--- src/rtl/sha256_digest_serializer.sv ---
// Serializes a 256-bit SHA-256 digest into 32 big-endian bytes over a valid/ready stream.
// Captures on the rising edge of output_valid; rises while a digest is in flight are dropped and flagged.
module sha256_digest_serializer #(
  parameter int CNT_W = 8
) (
  input  logic             clk,
  input  logic             rst,
  input  logic [255:0]     hash_data,
  input  logic             output_valid,
  output logic [7:0]       out_byte,
  output logic             out_valid,
  input  logic             out_ready,
  output logic             out_first,
  output logic             out_last,
  output logic             busy,
  output logic             overflow,
  output logic [CNT_W-1:0] digest_count
);

  typedef enum logic {IDLE, SEND} state_e;

  state_e             state_q;
  logic [255:0]       data_q, data_d;
  logic [4:0]         idx_q;
  logic               ov_q;
  logic               ovf_q;
  logic [CNT_W-1:0]   cnt_q;
  logic               rise;
  logic               xfer;

  assign rise = output_valid && !ov_q;
  assign xfer = (state_q == SEND) && out_ready;

  // Holding register shifts left on each transfer so the current byte is always the top byte.
  assign data_d = {data_q[247:0], 8'h00};

  always_ff @(posedge clk) begin
    if (rst) begin
      state_q <= IDLE;
      data_q  <= '0;
      idx_q   <= '0;
      ov_q    <= 1'b0;
      ovf_q   <= 1'b0;
      cnt_q   <= '0;
    end else begin
      ov_q <= output_valid;
      case (state_q)
        IDLE: begin
          if (rise) begin
            data_q  <= hash_data;
            idx_q   <= '0;
            state_q <= SEND;
          end
        end
        SEND: begin
          if (rise) ovf_q <= 1'b1;
          if (xfer) begin
            data_q <= data_d;
            idx_q  <= idx_q + 5'd1;
            if (idx_q == 5'd31) begin
              state_q <= IDLE;
              cnt_q   <= cnt_q + 1'b1;
            end
          end
        end
        default: state_q <= IDLE;
      endcase
    end
  end

  assign out_valid    = (state_q == SEND);
  assign busy         = (state_q == SEND);
  assign out_byte     = data_q[255:248];
  assign out_first    = (state_q == SEND) && (idx_q == 5'd0);
  assign out_last     = (state_q == SEND) && (idx_q == 5'd31);
  assign overflow     = ovf_q;
  assign digest_count = cnt_q;

endmodule
--- config.mk ---
export PLATFORM = ihp-sg13g2
export DESIGN_NAME = sha256_digest_serializer
export DESIGN_NICKNAME = d
export VERILOG_FILES = /design/src/rtl/sha256_digest_serializer.sv
export SDC_FILE = /design/constraint.sdc
export NUM_CORES = 1
export LEC_CHECK = 0
export ABC_CLOCK_PERIOD_IN_PS = 2890
export BUFFER_PORTS_ARGS = -buffer_cell sg13g2_buf_1
export CAP_MARGIN = 40
export CELL_PAD_IN_SITES_DETAIL_PLACEMENT = 2
export CELL_PAD_IN_SITES_GLOBAL_PLACEMENT = 2
export CORE_UTILIZATION = 42
export CTS_BUF_LIST = sg13g2_buf_16
export CTS_CLUSTER_DIAMETER = 150
export DETAILED_ROUTE_END_ITERATION = 8
export GPL_TIMING_DRIVEN = 0
export MAX_ROUTING_LAYER = Metal4
export PLACE_DENSITY = 0.85
export SLEW_MARGIN = 30
export SYNTH_ARGS = -nofsm -noshare
export SYNTH_HDL_FRONTEND = slang
export SYNTH_SLANG_ARGS = --single-unit
--- constraint.sdc ---
create_clock -name clk -period 2.89 [get_ports clk]
set_clock_uncertainty 0.15 [all_clocks]
set_input_delay 0.1445 -clock clk [delete_from_list [all_inputs] [get_ports clk]]
set_output_delay 0.1445 -clock clk [all_outputs]
set_load 0.1 [all_outputs]
==> results of run 1 <==
synth_stat cells, drive strengths merged (2+ instances only):
library cell and count:
dfrbpq 272, nor2 264, nor3 257, nor2b 251
a221oi 248, buf 188, nand2 14, a21oi 11
nand3 10, xnor2 9, nand4 4, inv 3
nor4 3, mux2 2, o21ai 2
flip-flops by register name, indices dropped and copies added (netlist names):
register,cells
data_q,256
digest_count,8
idx_q,5
busy,1
ov_q,1
overflow,1
critical path, stage by stage:
cell	delay, ns
sg13g2_dlygate4sd3_1	0.34
sg13g2_buf_1	0.11
sg13g2_nor2b_2	0.17
sg13g2_nand2_2	0.09
sg13g2_buf_8	0.11
sg13g2_buf_16	0.08
sg13g2_buf_1	0.43
sg13g2_buf_16	0.19
sg13g2_buf_1	0.15
sg13g2_a221oi_1	0.30
sg13g2_nor3_2	0.07
stage by stage:
step	power [mW]	cell area, sq um	worst slack, ns	hold slack, ns	util (%)
4_1_cts	11.00	37940	0.6836	0.00005573	56.63
3_3_place_gp	7.041	32610	1.453	0.1267	48.68
2_1_floorplan	6.678	30590	1.019	0.08463	-
6_report	11.03	37950	0.6774	0.02097	56.65
3_5_place_dp	7.194	33850	0.7322	0.1309	50.53
5_1_grt	11.35	37950	0.5486	0.001448	56.65
layout make-up:
| class | instances | area (sq um) | area share (%) |
|---|---|---|---|
| multi-input combinational | 1081 | 12370 | 32.60 |
| inverter | 3 | 18.14 | 0.04781 |
| buffer | 188 | 2896 | 7.630 |
| timing repair buffer | 564 | 5144 | 13.55 |
| clock buffer | 49 | 2223 | 5.856 |
| sequential | 272 | 13330 | 35.11 |
| tie | 272 | 1974 | 5.201 |
metal layers:
metal	up-vias	global-route usage, %
Metal1	7331	-
Metal2	7126	34.02
Metal3	305	17.73
Metal4	0	0.5578
Metal5	-	-
power by group through the flow:
stage | sequential [mW] | clock [mW] | combinational (mW)
after floorplan | 5.65 | 0 | 1.03
after global placement | 5.69 | 0 | 1.35
after detailed placement | 5.70 | 0 | 1.50
after CTS | 5.66 | 3.72 | 1.61
after global routing | 5.69 | 3.88 | 1.79
final | 5.66 | 3.73 | 1.64
logic make-up after synthesis:
| family | after synthesis | synth area share (%) |
|---|---|---|
| simple gates | 807 | 29.57 |
| flops | 272 | 46.56 |
| mux | 2 | 0.1268 |
| buf+inv | 191 | 10.18 |
| compound gates | 262 | 13.03 |
| other cells | 1 | 0.02536 |
| xor+xnor | 10 | 0.5072 |
path summary, 6_finish.rpt:
path	startpoint	to	slack [ns]	cells past startpoint
setup / recovery	output_valid	data_q[139]$_SDFFE_PP0P_	0.68	11
setup reg to reg	busy$_SDFF_PP0_	data_q[135]$_SDFFE_PP0P_	0.75	10
hold / removal	hash_data[167]	data_q[167]$_SDFFE_PP0P_	0.02	4
hold reg to reg	overflow$_SDFFE_PP0P_	overflow$_SDFFE_PP0P_	0.15	2
==> impl_metrics.json, run 1 <==
{
  "setup_violations": 0,
  "ys_warn_count": 1,
  "setup.worst_path.start_class": "primary input",
  "detailed_placer_s_ending_hpwl_um": 64110,
  "n_tap_cell": 0,
  "skew_pair_late_insertion_delay_ns": 0.27,
  "postSynthCellCount": 1545,
  "metal2_length_um": 48880,
  "timing.setup.tns_ns": 0,
  "ctsResizeCount": 0,
  "maxSlewHeadroom_pct": 71.52,
  "clock_power_share_pct": 33.8,
  "final_cell_mix": "563 x sg13g2_buf_1, 272 x sg13g2_dfrbpq_1, 272 x sg13g2_tiehi, 264 x sg13g2_nor2_1, 250 x sg13g2_nor2b_1",
  "floorplan.initialDensity_pct": 42.72,
  "report.final.hold_viol_count": 0,
  "die_w_um": 296.0,
  "drt_drc_violations_left": 0,
  "p_leak_nw": 2044,
  "cts.repair_timing.setup_buffer_count": 0,
  "ant_nets": 0,
  "number_of_standard_cells_in_the_layout_taps_in_and_fillers_out": 2429,
  "post-place-cells": 2264,
  "power.share.sequential_pct": 51.3,
  "max-vdd-ir-drop_mv": 9.562,
  "crit_arrival_ns": 2.20,
  "post_route_cells_drive_above_1_share_pct": 14.37,
  "finalMaxSlewViolations": 0,
  "fanout_violations": 0,
  "metal4_length_um": 2552,
  "prevailing_post_synth_register_cell": "sg13g2_dfrbpq_1",
  "max_slew.worst_pin.slew_ns": 0.7140,
  "cts.htree.levels": 3,
  "vias_per_cell": 6.077,
  "fp.coreArea_sq_mm": 0.06699,
  "seq_area_frac_synth_pct": 46.56,
  "required_time_at_the_worst_slack_endpoint_ns": 2.88,
  "timing.critical_path.fanout_max": 8,
  "num_vias": 14762,
  "floorplan.io_pins": 281,
  "number_of_buffers_created_by_cts": 43,
  "cts_tree": "done",
  "fillers": 3994,
  "portion_of_the_clock_cycle_consumed_by_the_worst_path_in_the_final_layout_pct": 76.56,
  "wl_metal3_um": 34250,
  "routedWlPerCell_um": 35.28,
  "unrepaired_setup_endpoints_after_global_routing": "false",
  "cts_buffer_depth": 3,
  "first_global_vias": 16426,
  "worst-setup-path-type": "primary input to register",
  "yosys-top-cells-area": "sg13g2_dfrbpq_1 47%, sg13g2_a221oi_1 13%, sg13g2_nor3_2 12%",
  "clock-sinks": 272,
  "grt_max_degree": 11,
  "antenna_cells_inserted": 0,
  "grt.total_usage_pct": 17.46,
  "placementRows": 68,
  "design.die.area_sq_mm": 0.08764,
  "p_int_mw": 8.720,
  "cell_at_the_root_of_the_clock_tree": "sg13g2_buf_16",
  "port-buffer-count": 279,
  "finalNetCount": 2685,
  "avgSynthCellArea_sq_um": 18.52,
  "synth_top_cell_by_area": "sg13g2_dfrbpq_1",
  "max_freq_ghz": 0.4520,
  "finalWeightedCongestion": 0.6685,
  "switching_share_of_power_pct": 20.95,
  "pwr-share-comb_pct": 14.8,
  "detail_route.iter0.violations": 992,
  "area_growth_pct": 32.61,
  "period_needed_ns": 2.213,
  "synth_top_area_share_pct": 46.56,
  "initial_antenna_violation_count": 0,
  "routed.top_layer": "Metal4",
  "grt_first_pass_wirelength_um": 128900,
  "outcome": "finished clean",
  "synth_cell_types": 30,
  "hold_removal_path_class": "primary input to register",
  "timing.critical_path.to_type": "register",
  "routed_wirelength_um": 85680,
  "holdBufCountCts": 114,
  "path_clk_slew_ns": 0.03,
  "grt_remaining_overflow": 0,
  "mostFrequentLayoutCell": "sg13g2_buf_1",
  "synth.cell_area_sq_mm": 0.02862,
  "fp.dieH_um": 296.0,
  "synth-seq-cells": 272,
  "net-switching-power_mw": 2.311,
  "drt_first_pass_iters": 5,
  "drv_cap": 0,
  "power_density_mw_per_mm2": 290.7
}
Note: power is estimated with default switching activity, not from simulation.
==> run 2: changes to the inputs <==
--- a/config.mk
+++ b/config.mk
@@ -5,18 +5,19 @@
 export SDC_FILE = /design/constraint.sdc
 export NUM_CORES = 1
 export LEC_CHECK = 0
-export ABC_CLOCK_PERIOD_IN_PS = 2890
+export ABC_AREA = 1
+export ABC_CLOCK_PERIOD_IN_PS = 1940
 export BUFFER_PORTS_ARGS = -buffer_cell sg13g2_buf_1
 export CAP_MARGIN = 40
 export CELL_PAD_IN_SITES_DETAIL_PLACEMENT = 2
 export CELL_PAD_IN_SITES_GLOBAL_PLACEMENT = 2
-export CORE_UTILIZATION = 42
+export CORE_UTILIZATION = 33
 export CTS_BUF_LIST = sg13g2_buf_16
 export CTS_CLUSTER_DIAMETER = 150
 export DETAILED_ROUTE_END_ITERATION = 8
 export GPL_TIMING_DRIVEN = 0
 export MAX_ROUTING_LAYER = Metal4
-export PLACE_DENSITY = 0.85
+export PLACE_DENSITY = 0.76
 export SLEW_MARGIN = 30
 export SYNTH_ARGS = -nofsm -noshare
 export SYNTH_HDL_FRONTEND = slang
==> constraint.sdc (replaced) <==
create_clock -name clk -period 1.94 [get_ports clk]
set_clock_uncertainty 0.15 [all_clocks]
set_input_delay 0.097 -clock clk [delete_from_list [all_inputs] [get_ports clk]]
set_output_delay 0.097 -clock clk [all_outputs]
set_load 0.1 [all_outputs]
==> run 2 against run 1 <==
- worst hold slack improved by 0.023 ns
- synthesized cell count fell by 2.1%
- largest cell class unchanged
- global-route usage fell by 1.5 points
- combinational power rose by 28%
- setup slack got worse by 0.55 ns
- clock-buffer cell count did not move
- highest routed layer unchanged
- clock power rose by 49%
- flip-flop and latch count did not move
- total power rose by 46%
- critical path type unchanged
- via count fell by 3.4%
- die area rose by 9.3%
- routed wire length fell by 0.49%
- critical endpoint is now data_q[207]$_SDFFE_PP0P_
==> impl_metrics.json, run 2 <==
{
  "outcome": "finished clean",
  "timing.critical_path.to_type": "register",
  "wl_metal3_um": 34100,
  "synth-seq-cells": 272,
  "maxSlewHeadroom_pct": 81.53,
  "drt_drc_violations_left": 0,
  "ys_warn_count": 1,
  "largest_register": "data_q",
  "design.die.area_sq_mm": 0.09582,
  "grt.total_usage_pct": 15.95,
  "clock-sinks": 272,
  "hold_removal_path_class": "primary input to register",
  "floorplan.io_pins": 281,
  "max_slew.worst_pin.slew_ns": 0.4632,
  "finalWeightedCongestion": 0.6963,
  "number_of_buffers_created_by_cts": 43,
  "detailed_placer_s_ending_hpwl_um": 58960,
  "cell_at_the_root_of_the_clock_tree": "sg13g2_buf_16",
  "vias_per_cell": 5.677,
  "ant_nets": 0,
  "setup_violations": 0,
  "synthMostInstantiatedCell": "sg13g2_a21oi_1",
  "floorplan.initialDensity_pct": 33.35,
  "crit_arrival_ns": 1.81,
  "timing.setup.tns_ns": 0,
  "fp.coreArea_sq_mm": 0.07459,
  "synth_top_area_share_pct": 53.57,
  "grt_max_degree": 11,
  "report.final.hold_viol_count": 0,
  "metal4_length_um": 1664,
  "seq_area_sq_mm": 0.01333,
  "finalMaxSlewViolations": 0,
  "avgSynthCellArea_sq_um": 16.45,
  "detail_route.iter0.violations": 716,
  "seq_area_frac_synth_pct": 53.57,
  "multi_input_area_sq_mm": 0.009716,
  "required_time_at_the_worst_slack_endpoint_ns": 1.93,
  "worst-setup-path-type": "primary input to register",
  "fillers": 4748,
  "cts_tree": "done",
  "skew_pair_late_insertion_delay_ns": 0.27,
  "yosys-top-cells-area": "sg13g2_dfrbpq_1 54%, sg13g2_a21oi_1 18%, sg13g2_nor2b_1 9.2%",
  "n_tap_cell": 0,
  "first_global_vias": 16237,
  "unrepaired_setup_endpoints_after_global_routing": "false",
  "port-buffer-count": 279,
  "mostFrequentLayoutCell": "sg13g2_a21oi_1",
  "synth_top_cell_by_area": "sg13g2_dfrbpq_1",
  "path_clk_slew_ns": 0.03,
  "antenna_cells_inserted": 0,
  "initial_antenna_violation_count": 0,
  "final_cell_mix": "503 x sg13g2_a21oi_1, 483 x sg13g2_buf_1, 272 x sg13g2_dfrbpq_1, 272 x sg13g2_tiehi, 258 x sg13g2_dlygate4sd3_1",
  "fin_ws_ns": 0.1240,
  "post_route_cells_drive_above_1_share_pct": 5.974,
  "portion_of_the_clock_cycle_consumed_by_the_worst_path_in_the_final_layout_pct": 93.61,
  "max_freq_ghz": 0.5507,
  "postSynthCellCount": 1512,
  "cts_buffer_depth": 3,
  "max_ffs_per_register": 256,
  "fp.dieH_um": 309.5,
  "post-place-cells": 2203,
  "p_leak_nw": 2611,
  "register_to_register_path_setup_slack_ns": 0.15,
  "power_density_mw_per_mm2": 442.4,
  "grt_first_pass_wirelength_um": 127400,
  "period_needed_ns": 1.816,
  "synth.cell_area_sq_mm": 0.02487,
  "prevailing_post_synth_register_cell": "sg13g2_dfrbpq_1",
  "area_growth_pct": 46.25,
  "cts.htree.levels": 3,
  "routedWlPerCell_um": 33.95,
  "grt_remaining_overflow": 0,
  "number_of_standard_cells_in_the_layout_taps_in_and_fillers_out": 2511,
  "routed_wirelength_um": 85260,
  "max-vdd-ir-drop_mv": 9.570,
  "synth_cell_types": 24,
  "die_w_um": 309.5,
  "finalNetCount": 2767,
  "ys_top_cells_by_count": "503 x sg13g2_a21oi_1, 272 x sg13g2_dfrbpq_1, 253 x sg13g2_nor2b_1, 253 x sg13g2_o21ai_1, 70 x sg13g2_buf_1",
  "placementRows": 72,
  "preCtsSetupSlack_ns": -0.03525,
  "drv_cap": 0,
  "totalPowerFinal_mw": 16.09,
  "fanout_violations": 0,
  "whs_ns": 0.04411,
  "setup.worst_path.start_class": "primary input",
  "num_vias": 14256,
  "metal2_length_um": 49490,
  "drt_first_pass_iters": 4,
  "timing.critical_path.fanout_max": 8
}
-- run 2: cell count changes after synthesis, sizes merged, moves of 7 or more --
cell    before  now
nor2       264   22
o21ai        2  253
xnor2        9    0
a21oi       11  503
a22oi        1    8
nor3       257   11
inv          3   16
buf        188  152
a221oi     248    0
nand3       10    3
-- run 2: power by group --
group | total [mW] | switching [mW] | internal, mW
registers | 8.45 | 0.215 | 8.24
clock network | 5.54 | 1.86 | 3.67
logic | 2.10 | 1.17 | 0.934
-- run 2: per-layer routing --
layer / share of wire (%) / track usage, %
Metal2: 58 / 30.51
Metal3: 40 / 16.66
Metal4: 2.0 / 0.4929
Metal5: 0 / -
-- run 2: worst max-delay path, cell delays in order --
cell,delay (ns)
sg13g2_dlygate4sd3_1,0.37
sg13g2_buf_4,0.11
sg13g2_inv_1,0.06
sg13g2_buf_4,0.11
sg13g2_buf_2,0.16
sg13g2_buf_4,0.14
sg13g2_buf_1,0.21
sg13g2_buf_2,0.16
sg13g2_buf_1,0.20
sg13g2_o21ai_1,0.09
sg13g2_a21oi_1,0.09
-- run 2: final timing paths --
path,startpoint,to,depth (start not counted)
setup / recovery,rst,data_q[207]$_SDFFE_PP0P_,11
hold / removal,hash_data[28],data_q[28]$_SDFFE_PP0P_,4
setup reg to reg,busy$_SDFF_PP0_,data_q[253]$_SDFFE_PP0P_,11
hold reg to reg,idx_q[4]$_SDFFE_PP0P_,idx_q[4]$_SDFFE_PP0P_,2
-- run 2: per-stage QoR --
step           instance area [sq um]  utilization, %
5_1_grt                        36380           48.77
6_report                       36380           48.77
4_1_cts                        36350           48.73
2_1_floorplan                  26850               -
3_5_place_dp                   29900           40.08
3_3_place_gp                   28870           38.71
-- run 2: cell type report --
| type | instances | area share [%] |
|---|---|---|
| Inverter | 16 | 0.2594 |
| Clock buffer | 49 | 6.110 |
| Multi-Input combinational cell | 1071 | 26.71 |
| Sequential cell | 272 | 36.63 |
| Timing Repair Buffer | 679 | 20.09 |
| Buffer | 152 | 4.778 |
| Tie cell | 272 | 5.426 |
-- run 2: cell families (layout without fill, tap and decap cells) --
logic type | count (synthesis) | after routing | share of synthesized area, %
buffers and inverters | 168 | 896 | 7.368
and+or+nand+nor | 307 | 307 | 11.11
other | 1 | 272 | 0.02918
AOI/OAI and AO/OA | 764 | 764 | 27.92
DFF | 272 | 272 | 53.57
-- run 2: repair_timing --
| action | CTS | global route |
|---|---|---|
| setup buffers | 0 | 0 |
| hold buffers | 258 | 0 |
| setup endpoints to repair | 50 | 40 |
| endpoints found under the hold margin | 260 | 0 |
| gates resized for setup | 6 | 6 |
==> run 3: changes to the inputs <==
--- a/config.mk
+++ b/config.mk
@@ -16,7 +16,6 @@
 export CTS_CLUSTER_DIAMETER = 150
 export DETAILED_ROUTE_END_ITERATION = 8
 export GPL_TIMING_DRIVEN = 0
-export MAX_ROUTING_LAYER = Metal4
 export PLACE_DENSITY = 0.76
 export SLEW_MARGIN = 30
 export SYNTH_ARGS = -nofsm -noshare
==> run 3 against run 2 <==
- fmax is 0.20% lower
- worst hold slack lost 0.0026 ns
- clock-buffer cell count stayed put
- non-clock buffer count is the same
- largest cell class unchanged
- critical path type unchanged
==> impl_metrics.json, run 3 (synthesized netlist as in run 2, its figures left out) <==
{
  "required_time_at_the_worst_slack_endpoint_ns": 1.92,
  "drt_first_pass_iters": 5,
  "grt_remaining_overflow": 0,
  "first_global_vias": 16095,
  "fp.dieH_um": 309.5,
  "final_cell_mix": "503 x sg13g2_a21oi_1, 483 x sg13g2_buf_1, 272 x sg13g2_dfrbpq_1, 272 x sg13g2_tiehi, 258 x sg13g2_dlygate4sd3_1",
  "routedWlPerCell_um": 33.93,
  "routed_wirelength_um": 85190,
  "port-buffer-count": 279,
  "hold_removal_path_class": "primary input to register",
  "holdPathStages": 4,
  "num_vias": 14297,
  "drt_drc_violations_left": 0,
  "fanout_violations": 0,
  "power_density_mw_per_mm2": 442.0,
  "antenna_cells_inserted": 0,
  "period_needed_ns": 1.820,
  "mostFrequentLayoutCell": "sg13g2_a21oi_1",
  "skew_pair_late_insertion_delay_ns": 0.27,
  "detailed_placer_s_ending_hpwl_um": 58960,
  "cts_buffer_depth": 3,
  "portion_of_the_clock_cycle_consumed_by_the_worst_path_in_the_final_layout_pct": 93.80,
  "n_tap_cell": 0,
  "whs_ns": 0.04151,
  "crit_arrival_ns": 1.80,
  "drv_cap": 0,
  "rr_worst_depth": 11,
  "clock-sinks": 272,
  "area_growth_pct": 46.25,
  "floorplan.io_pins": 281,
  "critical_path.reg2reg.startpoint": "busy$_SDFF_PP0_",
  "finalWeightedCongestion": 0.5566,
  "report.final.hold_viol_count": 0,
  "setup.worst_path.start_class": "primary input",
  "post_route_cells_drive_above_1_share_pct": 5.974,
  "number_of_buffers_created_by_cts": 43,
  "finalMaxSlewViolations": 0,
  "grt_first_pass_wirelength_um": 126800,
  "path_delay_family": "buffers and inverters",
  "die_w_um": 309.5,
  "outcome": "finished clean",
  "critical-path-top-cell-by-count": "sg13g2_buf_8",
  "detail_route.iter0.violations": 826,
  "design.die.area_sq_mm": 0.09582,
  "maxSlewHeadroom_pct": 82.00,
  "max_freq_ghz": 0.5495,
  "dpl_cell_area_sq_mm": 0.02990,
  "setup_violations": 0,
  "vias_per_cell": 5.694,
  "path_clk_slew_ns": 0.02,
  "largest_register": "data_q",
  "critical_path.n_buffers_inverters": 8,
  "register_to_register_path_setup_slack_ns": 0.13,
  "initial_antenna_violation_count": 0,
  "cp_num_cells": 13,
  "final_instance_area_sq_mm": 0.03638,
  "max_slew.worst_pin.slew_ns": 0.4514,
  "cell_at_the_root_of_the_clock_tree": "sg13g2_buf_16",
  "r2r_end": "data_q[253]$_SDFFE_PP0P_",
  "p_leak_nw": 2611,
  "hold_sp": "hash_data[28]",
  "floorplan.initialDensity_pct": 33.35,
  "timing.critical_path.to_type": "register",
  "grt_max_degree": 11,
  "unrepaired_setup_endpoints_after_global_routing": "false",
  "max_ffs_per_register": 256,
  "chain_of_cells_forming_the_critical_path": "dlygate4sd3_1 > buf_1 > inv_1 > nor2_2 > nand2_2 > nand2_1 > buf_8 > buf_8 > buf_2 > buf_8 > buf_1 > o21ai_1 > a21oi_1",
  "grt.total_usage_pct": 11.57,
  "worstHoldEndpoint": "data_q[28]$_SDFFE_PP0P_",
  "timing.critical_path.fanout_max": 8,
  "worst-setup-path-type": "primary input to register",
  "placementRows": 72,
  "finalNetCount": 2767,
  "fp.coreArea_sq_mm": 0.07459,
  "cpMaxStageDelayCell": "sg13g2_dlygate4sd3_1",
  "ant_nets": 0,
  "cts_tree": "done",
  "fillers": 4748,
  "cts.htree.levels": 3,
  "worst_path_largest_cell_delay_ns": 0.36,
  "max-vdd-ir-drop_mv": 9.565
}
run 3: cell counts in the layout (fill, tap and decap cells not counted):
Identical to the previous run, type by type.
run 3: tightest hold or removal path, delay by kind of cell:
family	cells	cell delay, ns
compound gates	2	0.16
simple gates	1	0.09
buf+inv	1	0.07
run 3: metrics by stage:
step	total power [mW]	worst slack [ns]	cells	TNS (ns)	utilization [%]
floorplan	9.492	0.04313	1783	0	-
global placement	10.02	0.3329	2062	0	38.71
detailed placement	10.20	-0.03525	2203	-0.3473	40.08
CTS	16.02	0.04509	2510	0	48.73
global route	16.57	0.002257	2511	0	48.77
finish	16.08	0.1203	2511	0	48.77
run 3: area by class of cell:
class	count	area, sq um	share of cell area [%]
sequential	272	13330	36.63
multi-input combinational	1071	9716	26.71
timing repair buffer	679	7308	20.09
clock buffer	49	2223	6.110
tie	272	1974	5.426
buffer	152	1738	4.778
inverter	16	94.35	0.2594
run 3: timing repair:
item / in CTS / in global routing
hold endpoints to repair: 260 / 0
resized for setup: 6 / 6
endpoints found under the setup margin: 50 / 40
setup buffers: 0 / 0
pin swaps: 0 / 0
hold buffers: 258 / 0
run 3: how the worst max path moves through the flow:
stage / startpoint / end
6_report: output_valid / data_q[253]$_SDFFE_PP0P_
5_1_grt: busy$_SDFF_PP0_ / data_q[81]$_SDFFE_PP0P_
4_1_cts: rst / data_q[186]$_SDFFE_PP0P_
3_5_place_dp: busy$_SDFF_PP0_ / data_q[37]$_SDFFE_PP0P_
3_3_place_gp: busy$_SDFF_PP0_ / out_first
2_1_floorplan: busy$_SDFF_PP0_ / out_last
run 3: power breakdown:
part,total [mW],internal (mW),switching (mW)
clock,5.53,3.67,1.85
sequential,8.45,8.24,0.215
combinational,2.10,0.934,1.16
total,16.1,12.8,3.23
run 3: layer usage:
metal   track usage (%)  routed length (um)  vias up  share of wire [%]
Metal1                -                   -     7222                  -
Metal5                0                   2        -             0.0023
Metal4           0.5373                2477        2                2.9
Metal3            16.66               34140      226                 40
Metal2            30.46               48570     6847                 57
